$ cat config.mk
export PLATFORM = asap7
export DESIGN_NAME = dmem_arbiter
export DESIGN_NICKNAME = d
export VERILOG_FILES = /design/src/rtl/dmem_arbiter.sv
export SDC_FILE = /design/constraint.sdc
export NUM_CORES = 1
export LEC_CHECK = 0
export ABC_AREA = 1
export BUFFER_PORTS_ARGS = -buffer_cell BUFx2_ASAP7_75t_R
export CORE_AREA = 1 1 19.4 19.6
export CORNER = WC
export DETAILED_ROUTE_END_ITERATION = 7
export DIE_AREA = 0 0 20.4 20.6
export PLACE_DENSITY = 0.69
export SLEW_MARGIN = 20
export SYNTH_ARGS = -nofsm -noshare
export SYNTH_HDL_FRONTEND = slang
export SYNTH_SLANG_ARGS = --single-unit
$ cat constraint.sdc
# times in ps, capacitances in fF
create_clock -name clk -period 629 [get_ports clk]
set_input_delay 62.9 -clock clk [delete_from_list [all_inputs] [get_ports clk]]
set_output_delay 62.9 -clock clk [all_outputs]
set_load 1 [all_outputs]
$ cat src/rtl/dmem_arbiter.sv
// dmem_arbiter: shares one data-memory port between the pipeline MEM stage
// (priority) and a DMA/loader requester using a req/ack handshake. A
// starvation counter forces a DMA slot after STARVE_LIMIT CPU-won cycles
// while a DMA request is pending.
// Optional feature macro: DMEM_ARB_STATS_EN adds saturating stall/transfer
// statistics counters (stat_cpu_stalls, stat_dma_xfers).
module dmem_arbiter #(
   parameter int unsigned STARVE_LIMIT = 4
) (
   input  logic        clk,
   input  logic        reset,
   input  logic        cpu_read,
   input  logic        cpu_write,
   input  logic [1:0]  cpu_type,
   input  logic [63:0] cpu_addr,
   input  logic [63:0] cpu_wdata,
   output logic [63:0] cpu_rdata,
   output logic        cpu_stall,
   input  logic        dma_req,
   input  logic        dma_we,
   input  logic [1:0]  dma_type,
   input  logic [63:0] dma_addr,
   input  logic [63:0] dma_wdata,
   output logic        dma_ack,
   output logic [63:0] dma_rdata,
   output logic        mem_read,
   output logic        mem_write,
   output logic [1:0]  mem_type,
   output logic [63:0] mem_addr,
   output logic [63:0] mem_wdata,
   input  logic [63:0] mem_rdata
`ifdef DMEM_ARB_STATS_EN
   ,
   output logic [31:0] stat_cpu_stalls,
   output logic [31:0] stat_dma_xfers
`endif
);

   typedef enum logic [0:0] {IDLE, ACK} state_t;

   localparam logic [7:0] LIMIT = 8'(STARVE_LIMIT);

   state_t      state, stateNext;
   logic [7:0]  starveCnt, starveCntNext;
   logic [63:0] dmaRdataReg, dmaRdataNext;
   logic        dmaGrant;
   logic        cpuActive;

   // Arbitration decision and memory-port steering for the current cycle.
   // The grant is suppressed while reset is held so a cut-off grant cycle
   // never reaches the memory.
   always_comb begin
      cpuActive = cpu_read | cpu_write;
      dmaGrant  = !reset && (state == IDLE) && dma_req &&
                  (!cpuActive || (starveCnt == LIMIT));

      mem_read  = cpu_read & !reset;
      mem_write = cpu_write & !reset;
      mem_type  = cpu_type;
      mem_addr  = cpu_addr;
      mem_wdata = cpu_wdata;
      cpu_stall = 1'b0;

      if (dmaGrant) begin
         mem_read  = !dma_we;
         mem_write = dma_we;
         mem_type  = dma_type;
         mem_addr  = dma_addr;
         mem_wdata = dma_wdata;
         cpu_stall = cpuActive;
      end
   end

   // Next-state logic: grant moves to ACK and captures read data; otherwise
   // the starvation counter tracks CPU-won cycles with a DMA request pending.
   always_comb begin
      stateNext     = state;
      starveCntNext = starveCnt;
      dmaRdataNext  = dmaRdataReg;

      case (state)
         IDLE: begin
            if (dmaGrant) begin
               stateNext     = ACK;
               starveCntNext = 8'd0;
               dmaRdataNext  = dma_we ? 64'd0 : mem_rdata;
            end else if (!dma_req) begin
               starveCntNext = 8'd0;
            end else if (cpuActive && (starveCnt != LIMIT)) begin
               starveCntNext = starveCnt + 8'd1;
            end
         end
         ACK: begin
            stateNext     = IDLE;
            starveCntNext = 8'd0;
         end
         default: begin
            stateNext     = IDLE;
            starveCntNext = 8'd0;
         end
      endcase
   end

   // State register with asynchronous reset.
   always_ff @(posedge clk or posedge reset) begin
      if (reset) begin
         state       <= IDLE;
         starveCnt   <= 8'd0;
         dmaRdataReg <= 64'd0;
      end else begin
         state       <= stateNext;
         starveCnt   <= starveCntNext;
         dmaRdataReg <= dmaRdataNext;
      end
   end

   // The ack pulse is exactly the single ACK cycle.
   always_comb begin
      dma_ack   = (state == ACK);
      dma_rdata = dmaRdataReg;
      cpu_rdata = mem_rdata;
   end

`ifdef DMEM_ARB_STATS_EN
   logic [31:0] statStallsReg;
   logic [31:0] statXfersReg;

   // Saturating counters of stalled CPU cycles and completed DMA transfers.
   always_ff @(posedge clk or posedge reset) begin
      if (reset) begin
         statStallsReg <= 32'd0;
         statXfersReg  <= 32'd0;
      end else begin
         if (cpu_stall && (statStallsReg != 32'hFFFF_FFFF))
            statStallsReg <= statStallsReg + 32'd1;
         if (dma_ack && (statXfersReg != 32'hFFFF_FFFF))
            statXfersReg <= statXfersReg + 32'd1;
      end
   end

   // Expose the counters.
   always_comb begin
      stat_cpu_stalls = statStallsReg;
      stat_dma_xfers  = statXfersReg;
   end
`endif

endmodule

==> flow_summary.toml, run 1 <==
[route]
viasPerCell = 5.86
finalWirelength_mm = 3.94
drt_pass1_iterations = 3
final_antenna_net_count = 0
wl_m4_um = 667
m2_length_mm = 1.16
wl_per_cell_um = 2.29
drc = 0
wl_m3_mm = 1.86
vias = 10082
drtIter0Drc = 184

[timing]
period_needed_ps = 597
setup_viol = 0
setup_tns_ps = 0
finalHoldViolCount = 0
slew_headroom = 0.295
worst_pin_slew_ps = 226
fin_crit_sh = 0.950
max_freq_ghz = 1.67
hold_ws_ps = 12.0
rsz0062_at_grt = "true"
drv_slew = 0
fin_worst_skew_ps = 6.52

[synthesis]
ys_ff_latch = 73
synth_cells = 913
synth_comb_area_leader = "compound AO/OA/AOI/OAI gates"
synth_ff_type = "DFFASRHQNx1"
seq_area_frac_synth = 0.288
netlist_area_um2 = 96.2
synthAdderAreaFrac = 0
yosysMostFrequentCell = "INVx1"
ys_warn_count = 1
synth_xor_area_frac = 0.00333
synth_compound_area_frac = 0.334
synthTopCellsByCount = "INVx1, OAI21x1, NAND2x1"
synthDistinctLibCells = 19
avgSynthCellArea_um2 = 0.105
async_flop_share = 1.00
post-synth-top-area-fraction = 0.319
synth-simple-area-share = 0.160
synthTopCellsByArea = "OAI21x1, DFFASRHQNx1, NAND2x1, INVx1, BUFx2"
yosys.area.top_type = "OAI21x1"

[global_route]
grt_pass1_wl_mm = 5.63
grt_pass1_vias = 9650
grt_max_degree = 66
grt.overflow.total = 0
grt_use_total = 0.110

[min_path]
hp-class = "in2async"

[place]
portBuffers = 591
place_area_um2 = 140
hpwl_mm = 3.42
gp_congestion = 0.630

[worst_setup_path]
cp-end-kind = "primary output"
regToRegStartpoint = "dma_ack$_DFF_PP0_"
cp_cell_sequence = "INVx2 > NOR2x1 > NAND2x1 > OAI21x1 > INVx4 > NOR2x2 > BUFx12f > NAND2x1 > OAI21x1 > BUFx2"
slowest_delay_ps = 103
r2r-end = "dma_rdata[56]$_DFFE_PP0P_"
r2r_slack_ps = 124
reg2reg_depth = 7
cp.required_ps = 566
startpoint_type = "flip-flop"
critPathKind = "reg2out"
critPathArrivalTime_ps = 534
worst-path-max-fanout = 65
cpMaxStageDelayCell = "DFFASRHQNx1"

[power_and_ir_drop]
power.switching_w = 0.000135
power_frac_clock = 0.210
p_comb_frac = 0.495
total_power_w = 0.000351
powerDensity_nw_per_um2 = 2360
seqPwrFrac = 0.294
internal_power_w = 0.000214
ir_worst_vdd_mv = 0.713
switching_share = 0.384
p_leak_nw = 1600

[die]
fp.dieArea_um2 = 420
std_cell_rows = 68
initial_core_util = 0.286
io_pins = 592
die_height_um = 20.6
core_um2 = 337
die-width_um = 20.4

[finish]
regArea_um2 = 27.7
fill_cells = 1798
n_antenna_cell = 0
multi_input_area_um2 = 48.1
final_area_um2 = 149
syn_to_final_growth_pct = 54.5
drive_above_1_share = 0.459
nets = 1910

[clock_tree]
clkTransAtPathRegs_ps = 36
clockRootBuffer = "BUFx4"
clk_latency_ps = 95
clk_path_buf_depth = 2
h-tree-depth = 3
cts_tree = "built"
cts_sinks = 73
numCtsBuffers = 9

[run]
maxCapViolCount = 0

[run_status]
outcome = "finished clean"
layout by cell type, fill, tap and decap left out, types with 2 or more instances in the layout:
| master | netlist | final |
|---|---|---|
| BUFx2 | 93 | 683 |
| INVx1 | 270 | 269 |
| OAI21x1 | 263 | 263 |
| NAND2x1 | 151 | 150 |
| DFFASRHQNx1 | 73 | 73 |
| TIEHIx1 | 1 | 73 |
| AOI21x1 | 10 | 10 |
| NOR2x1 | 8 | 9 |
| BUFx4 | 0 | 9 |
| AND2x2 | 5 | 5 |
| BUFx3 | 21 | 5 |
| AO21x1 | 4 | 4 |
| BUFx10 | 0 | 4 |
| NAND3x1 | 3 | 3 |
| BUFx6f | 0 | 3 |
| BUFx5 | 0 | 3 |
| INVx2 | 3 | 2 |
| OR2x2 | 2 | 2 |
| INVx4 | 0 | 2 |
| OR3x1 | 2 | 2 |
| INVx3 | 0 | 2 |
critical path, delay by kind of cell (launching register included):
kind                   cells  cell delay, ps
DFF                        1             103
and+or+nand+nor            4             121
AOI/OAI and AO/OA          2              49
buffers and inverters      4             140
stage by stage:
step	worst slack, ps	cells	util
final	31.6	1721	0.441
after global placement	76.9	1623	0.416
after floorplan	67.9	985	-
after detailed placement	66.3	1623	0.416
after CTS	10.2	1708	0.437
after global routing	-1.45	1721	0.441
kinds of logic (layout without fill, tap and decap cells):
logic type / count (synthesis) / in the layout
buffers and inverters: 387 / 986
AO/OA/AOI/OAI: 277 / 277
AND/OR/NAND/NOR: 173 / 174
flip-flops: 73 / 73
XOR/XNOR: 2 / 2
other: 1 / 73
layout make-up:
| cell class | instances | area share |
|---|---|---|
| repair buffers | 697 | 0.350 |
| clock inverters | 3 | 0.00177 |
| well taps | 136 | 0.0267 |
| inverters | 273 | 0.0810 |
| tie cells | 73 | 0.0215 |
| flip-flops and latches | 73 | 0.186 |
| clock buffers | 13 | 0.00991 |
| multi-input cells | 453 | 0.323 |
layer usage:
| layer | GRT usage | vias up | part of all wire |
|---|---|---|---|
| M1 | - | 3899 | - |
| M4 | 0.0831 | 317 | 0.17 |
| M6 | 0 | 0 | 0 |
| M7 | 0 | - | 0 |
| M3 | 0.222 | 874 | 0.47 |
| M2 | 0.194 | 4990 | 0.29 |
| M5 | 0.0420 | 2 | 0.065 |
sequential cells by signal, indices dropped and copies added, names as in the netlist:
name	count
dma_ack	1
starveCnt	8
dma_rdata	64
power groups by stage:
stage	clock network (W)	logic (W)	registers, W
finish	0.0000737	0.000174	0.000103
global route	0.0000799	0.000183	0.000104
CTS	0.0000759	0.000173	0.000103
detailed placement	0	0.000167	0.000106
global placement	0	0.000166	0.000105
floorplan	0	0.0000902	0.000105
how the worst max path moves through the flow:
stage / start / endpoint / slack [ps] / cells past startpoint
floorplan: reset / mem_read / 68 / 3
global placement: starveCnt[0]$_DFFE_PP0P_ / mem_wdata[16] / 77 / 9
detailed placement: starveCnt[5]$_DFFE_PP0P_ / mem_wdata[16] / 66 / 9
CTS: starveCnt[0]$_DFFE_PP0P_ / mem_addr[51] / 10 / 10
global route: starveCnt[7]$_DFFE_PP0P_ / mem_addr[51] / -1 / 11
finish: starveCnt[7]$_DFFE_PP0P_ / mem_wdata[44] / 32 / 10
timing repair:
action	CTS	global route
hold endpoints to repair	64	0
hold buffers	64	0
pin swaps	1	2
endpoints found under the setup margin	129	96
resized for setup	13	3
gates cloned	0	1
setup buffers	5	11
No activity file was read; power rests on OpenSTA's default activity.
==> inputs of run 2 (changes only) <==
--- a/config.mk
+++ b/config.mk
@@ -7,11 +7,14 @@
 export LEC_CHECK = 0
 export ABC_AREA = 1
 export BUFFER_PORTS_ARGS = -buffer_cell BUFx2_ASAP7_75t_R
-export CORE_AREA = 1 1 19.4 19.6
+export CELL_PAD_IN_SITES_DETAIL_PLACEMENT = 1
+export CELL_PAD_IN_SITES_GLOBAL_PLACEMENT = 2
+export CORE_ASPECT_RATIO = 0.9
+export CORE_MARGIN = 1
+export CORE_UTILIZATION = 22
 export CORNER = WC
 export DETAILED_ROUTE_END_ITERATION = 7
-export DIE_AREA = 0 0 20.4 20.6
-export PLACE_DENSITY = 0.69
+export PLACE_DENSITY = 0.91
 export SLEW_MARGIN = 20
 export SYNTH_ARGS = -nofsm -noshare
 export SYNTH_HDL_FRONTEND = slang
==> flow_summary.toml, run 2 (synthesized netlist as in run 1, its figures left out) <==
[run_status]
outcome = "finished clean"

[clock_tree]
clkTransAtPathRegs_ps = 24
clockRootBuffer = "BUFx8"
clk_path_buf_depth = 2
numCtsBuffers = 9
clk_latency_ps = 78
cts_sinks = 73
h-tree-depth = 3
cts_tree = "built"

[route]
finalWirelength_mm = 4.17
wl_m3_mm = 1.93
wl_m4_um = 757
viasPerCell = 5.84
drt_pass1_iterations = 4
drc = 0
final_antenna_net_count = 0
m2_length_mm = 1.18
wl_per_cell_um = 2.51
vias = 9694
drtIter0Drc = 116

[finish]
n_antenna_cell = 0
nets = 1839
final_util = 0.334
drive_above_1_share = 0.434
regArea_um2 = 27.7
final_common_cell = "BUFx2"
final_cell_mix = "BUFx2, INVx1, OAI21x1, NAND2x1"
multi_input_area_um2 = 47.9
syn_to_final_growth_pct = 50.3
fill_cells = 2830
largest_reg_flops = 64

[global_route]
grt_pass1_vias = 9734
grt_max_degree = 66
grt_use_total = 0.0946
grt.overflow.total = 0
grt_pass1_wl_mm = 5.99

[timing]
slew_headroom = 0.191
fin_crit_sh = 0.943
worst_pin_slew_ps = 259
setup_viol = 0
finalHoldViolCount = 0
period_needed_ps = 593
drv_slew = 0
setup_tns_ps = 0
rsz0062_at_grt = "false"
fin_worst_skew_ps = 5.77
max_freq_ghz = 1.69

[die]
die_height_um = 21.8
die-width_um = 24.0
core_um2 = 433
io_pins = 592
fp.dieArea_um2 = 525
initial_core_util = 0.222
std_cell_rows = 73

[power_and_ir_drop]
power_frac_clock = 0.262
seqPwrFrac = 0.282
ir_worst_vdd_mv = 1.46
powerDensity_nw_per_um2 = 2550
power.switching_w = 0.000133
p_comb_frac = 0.456
p_leak_nw = 1560
internal_power_w = 0.000234
switching_share = 0.360

[worst_setup_path]
r2r-end = "dma_rdata[43]$_DFFE_PP0P_"
critPathKind = "reg2out"
reg2reg_depth = 7
cp_cell_sequence = "INVx2 > NOR2x1 > NAND2x1 > OAI21x1 > INVx3 > NOR2x2 > BUFx6f > BUFx10 > NAND2x1 > OAI21x1 > BUFx2"
r2r_slack_ps = 78
slowest_delay_ps = 105
worst-path-max-fanout = 32
startpoint_type = "flip-flop"
cpMaxStageDelayCell = "DFFASRHQNx1"
regToRegStartpoint = "dma_ack$_DFF_PP0_"
critPathArrivalTime_ps = 530
cp.required_ps = 566
cp-end-kind = "primary output"

[min_path]
holdPathStages = 3
holdPathEnd = "dma_rdata[22]$_DFFE_PP0P_"
worstHoldStart = "mem_rdata[22]"
hp-class = "in2reg"

[place]
hpwl_mm = 3.81
portBuffers = 591
gp_congestion = 0.669

[run]
maxCapViolCount = 0
-- run 2: cell types whose count changed in the layout (fill, tap and decap cells not counted), moves of 2 or more --
| cell | before | now |
|---|---|---|
| BUFx10 | 4 | 2 |
| BUFx2 | 683 | 608 |
| BUFx3 | 5 | 7 |
| BUFx4 | 9 | 0 |
| BUFx6f | 3 | 9 |
| BUFx8 | 0 | 12 |
| INVx4 | 2 | 0 |
-- run 2: power groups by stage --
stage / logic, W / registers [W] / clock network (W)
after floorplan: 0.0000902 / 0.000105 / 0
after global placement: 0.000168 / 0.000106 / 0
after detailed placement: 0.000170 / 0.000106 / 0
after CTS: 0.000171 / 0.000104 / 0.0000982
after global routing: 0.000180 / 0.000105 / 0.000102
final: 0.000168 / 0.000104 / 0.0000967
-- run 2: how the worst max path moves through the flow --
| stage | end | slack (ps) | cells after the start | startpoint |
|---|---|---|---|---|
| final | mem_wdata[7] | 36 | 11 | starveCnt[7]$_DFFE_PP0P_ |
| after global routing | mem_wdata[7] | 7 | 11 | starveCnt[7]$_DFFE_PP0P_ |
| after CTS | mem_addr[31] | 12 | 11 | starveCnt[7]$_DFFE_PP0P_ |
| after detailed placement | mem_wdata[8] | 67 | 10 | starveCnt[0]$_DFFE_PP0P_ |
| after global placement | mem_wdata[10] | 78 | 10 | starveCnt[5]$_DFFE_PP0P_ |
| after floorplan | mem_read | 68 | 3 | reset |
-- run 2: metal layers --
layer | part of all wire | track usage | vias up
M5 | 0.071 | 0.0399 | 0
M1 | - | - | 3756
M2 | 0.28 | 0.154 | 4795
M4 | 0.18 | 0.0846 | 277
M7 | 0 | 0 | -
M6 | 0 | 0 | 0
M3 | 0.46 | 0.188 | 866
-- run 2: area by class of cell --
type / instances / share of cell area
Clock buffer: 15 / 0.0169
Clock inverter: 1 / 0.000504
Inverter: 273 / 0.0831
Multi-Input combinational cell: 452 / 0.331
Sequential cell: 73 / 0.191
Tap cell: 146 / 0.0294
Tie cell: 73 / 0.0221
Timing Repair Buffer: 627 / 0.325
-- run 2: worst max-delay path, delay by kind of cell, from the launching register on --
family,cells,cell delay (ps)
buffers and inverters,5,180
AND/OR/NAND/NOR,4,107
flip-flops,1,105
AO/OA/AOI/OAI,2,45
-- run 2: what timing repair did --
item / in CTS / in global routing
endpoints found under the setup margin: 76 / 42
gates cloned: 0 / 0
setup buffers: 3 / 1
pin swaps: 1 / 0
hold endpoints to repair: 0 / 0
gates resized for setup: 1 / 0
hold buffers: 0 / 0
-- run 2: metrics by stage --
| step | cells | power, W | hold WS [ps] | cell area (µm²) | worst slack, ps |
|---|---|---|---|---|---|
| finish | 1660 | 0.000369 | 11.3 | 145 | 35.7 |
| global route | 1660 | 0.000386 | 8.65 | 145 | 7.10 |
| CTS | 1658 | 0.000373 | 9.14 | 144 | 12.3 |
| detailed placement | 1639 | 0.000276 | 95.3 | 141 | 67.0 |
| global placement | 1639 | 0.000274 | 94.5 | 141 | 78.2 |
| floorplan | 985 | 0.000196 | 67.1 | 99.4 | 67.9 |
==> inputs of run 3 (changes only) <==
--- a/config.mk
+++ b/config.mk
@@ -15,6 +15,7 @@
 export CORNER = WC
 export DETAILED_ROUTE_END_ITERATION = 7
 export PLACE_DENSITY = 0.91
+export REMOVE_ABC_BUFFERS = 1
 export SLEW_MARGIN = 20
 export SYNTH_ARGS = -nofsm -noshare
 export SYNTH_HDL_FRONTEND = slang
==> flow_summary.toml, run 3 (synthesized netlist as in run 1, its figures left out) <==
[timing]
slew_headroom = 0.290
drv_slew = 0
worst_pin_slew_ps = 227
fin_worst_skew_ps = 4.58
max_freq_ghz = 1.66
setup_slack_ps = 25.0
fin_crit_sh = 0.960
period_needed_ps = 604
finalHoldViolCount = 0
setup_viol = 0

[finish]
syn_to_final_growth_pct = 51.9
final_common_cell = "BUFx2"
drive_above_1_share = 0.438
final_area_um2 = 146
fill_cells = 2860
nets = 1850
final_cell_mix = "BUFx2, INVx1, OAI21x1, NAND2x1"
largest_reg_flops = 64
n_antenna_cell = 0

[die]
core_um2 = 433
die_height_um = 21.8
die-width_um = 24.0
fp.dieArea_um2 = 525
initial_core_util = 0.222
std_cell_rows = 73
io_pins = 592

[worst_setup_path]
slowest_delay_ps = 111
worst-path-max-fanout = 14
cpMaxStageDelayCell = "DFFASRHQNx1"
critPathArrivalTime_ps = 541
cp.required_ps = 566
critPathKind = "reg2out"
cp-end-kind = "primary output"
startpoint_type = "flip-flop"
cp_cell_sequence = "AND2x2 > NAND2x1 > OAI21x1 > INVx3 > NOR2x2 > BUFx6f > BUFx2 > NAND2x1 > OAI21x1 > BUFx2"

[global_route]
grt_max_degree = 66
grt.overflow.total = 0
grt_pass1_wl_mm = 5.97
grt_pass1_vias = 9639
grt_use_total = 0.0945

[clock_tree]
h-tree-depth = 3
cts_sinks = 73
clk_latency_ps = 78
cts_tree = "built"
numCtsBuffers = 9
clkTransAtPathRegs_ps = 25
holdBufCountCts = 0
clockRootBuffer = "BUFx8"
clk_path_buf_depth = 2

[route]
final_antenna_net_count = 0
drc = 0
wl_m4_um = 728
finalWirelength_mm = 4.21
drt_pass1_iterations = 2
viasPerCell = 5.85
m2_length_mm = 1.28
vias = 9779
wl_per_cell_um = 2.52
wl_m3_mm = 1.93
drtIter0Drc = 140

[place]
hpwl_mm = 3.79
gp_congestion = 0.653
portBuffers = 591
dp_slack_ps = 62.3
place_area_um2 = 142

[power_and_ir_drop]
ir_worst_vdd_mv = 1.69
powerDensity_nw_per_um2 = 2530
p_leak_nw = 1600

[run]
maxCapViolCount = 0

[run_status]
outcome = "finished clean"

[min_path]
hp-class = "in2reg"
[run 3: layout make-up]
class                   count  area (µm²)  share of cell area
flip-flops and latches     73        27.7               0.189
tie cells                  73        3.19              0.0218
clock buffers              13        2.20              0.0151
repair buffers            638        48.7               0.333
inverters                 273        12.0              0.0823
multi-input cells         452        47.9               0.328
well taps                 146        4.26              0.0291
clock inverters             3       0.262             0.00179
[run 3: layer usage]
metal,track usage,vias to the layer above,share of wire
M1,-,3778,-
M2,0.163,4901,0.30
M3,0.189,828,0.46
M4,0.0801,270,0.17
M5,0.0337,2,0.062
M6,0,0,0
M7,0,-,0
[run 3: path summary, 6_finish.rpt]
path,from,slack [ps],to,cells after the start
worst max-delay path,starveCnt[0]$_DFFE_PP0P_,25,mem_wdata[52],10
worst min-delay path,mem_rdata[52],11,dma_rdata[52]$_DFFE_PP0P_,3
worst max register to register,starveCnt[0]$_DFFE_PP0P_,145,dma_rdata[6]$_DFFE_PP0P_,8
worst min register to register,dma_rdata[41]$_DFFE_PP0P_,94,dma_rdata[41]$_DFFE_PP0P_,3
max in group asynchronous,reset,410,dma_rdata[5]$_DFFE_PP0P_,3
min in group asynchronous,reset,27,starveCnt[6]$_DFFE_PP0P_,2
[run 3: what timing repair did]
action	4_1_cts	5_1_grt
setup buffers	3	10
pin swaps	0	1
setup endpoints to repair	127	97
gates resized for setup	2	0
[run 3: where the power goes]
group / internal [W] / leakage [nW] / total, W / switching, W
clock: 0.0000546 / 45.7 / 0.0000959 / 0.0000413
sequential: 0.0000991 / 149 / 0.000104 / 0.00000461
combinational: 0.0000780 / 1410 / 0.000170 / 0.0000903
total: 0.000232 / 1600 / 0.000370 / 0.000136
[run 3: stage by stage]
stage,hold WS [ps],instances,total power [W],TNS [ps],utilization
after detailed placement,95.1,1639,0.000276,0,0.327
after global routing,6.67,1671,0.000387,-2.08,0.338
after global placement,94.0,1639,0.000273,0,0.327
after floorplan,67.1,871,0.000198,-287624,-
final,11.4,1671,0.000370,0,0.338
after CTS,7.71,1658,0.000372,0,0.334
[run 3: worst max-delay path: cells and delay by family (launching register included)]
family          cells  cell delay (ps)
compound gates      2               51
buf+inv             4              161
flops               1              111
simple gates        4              132
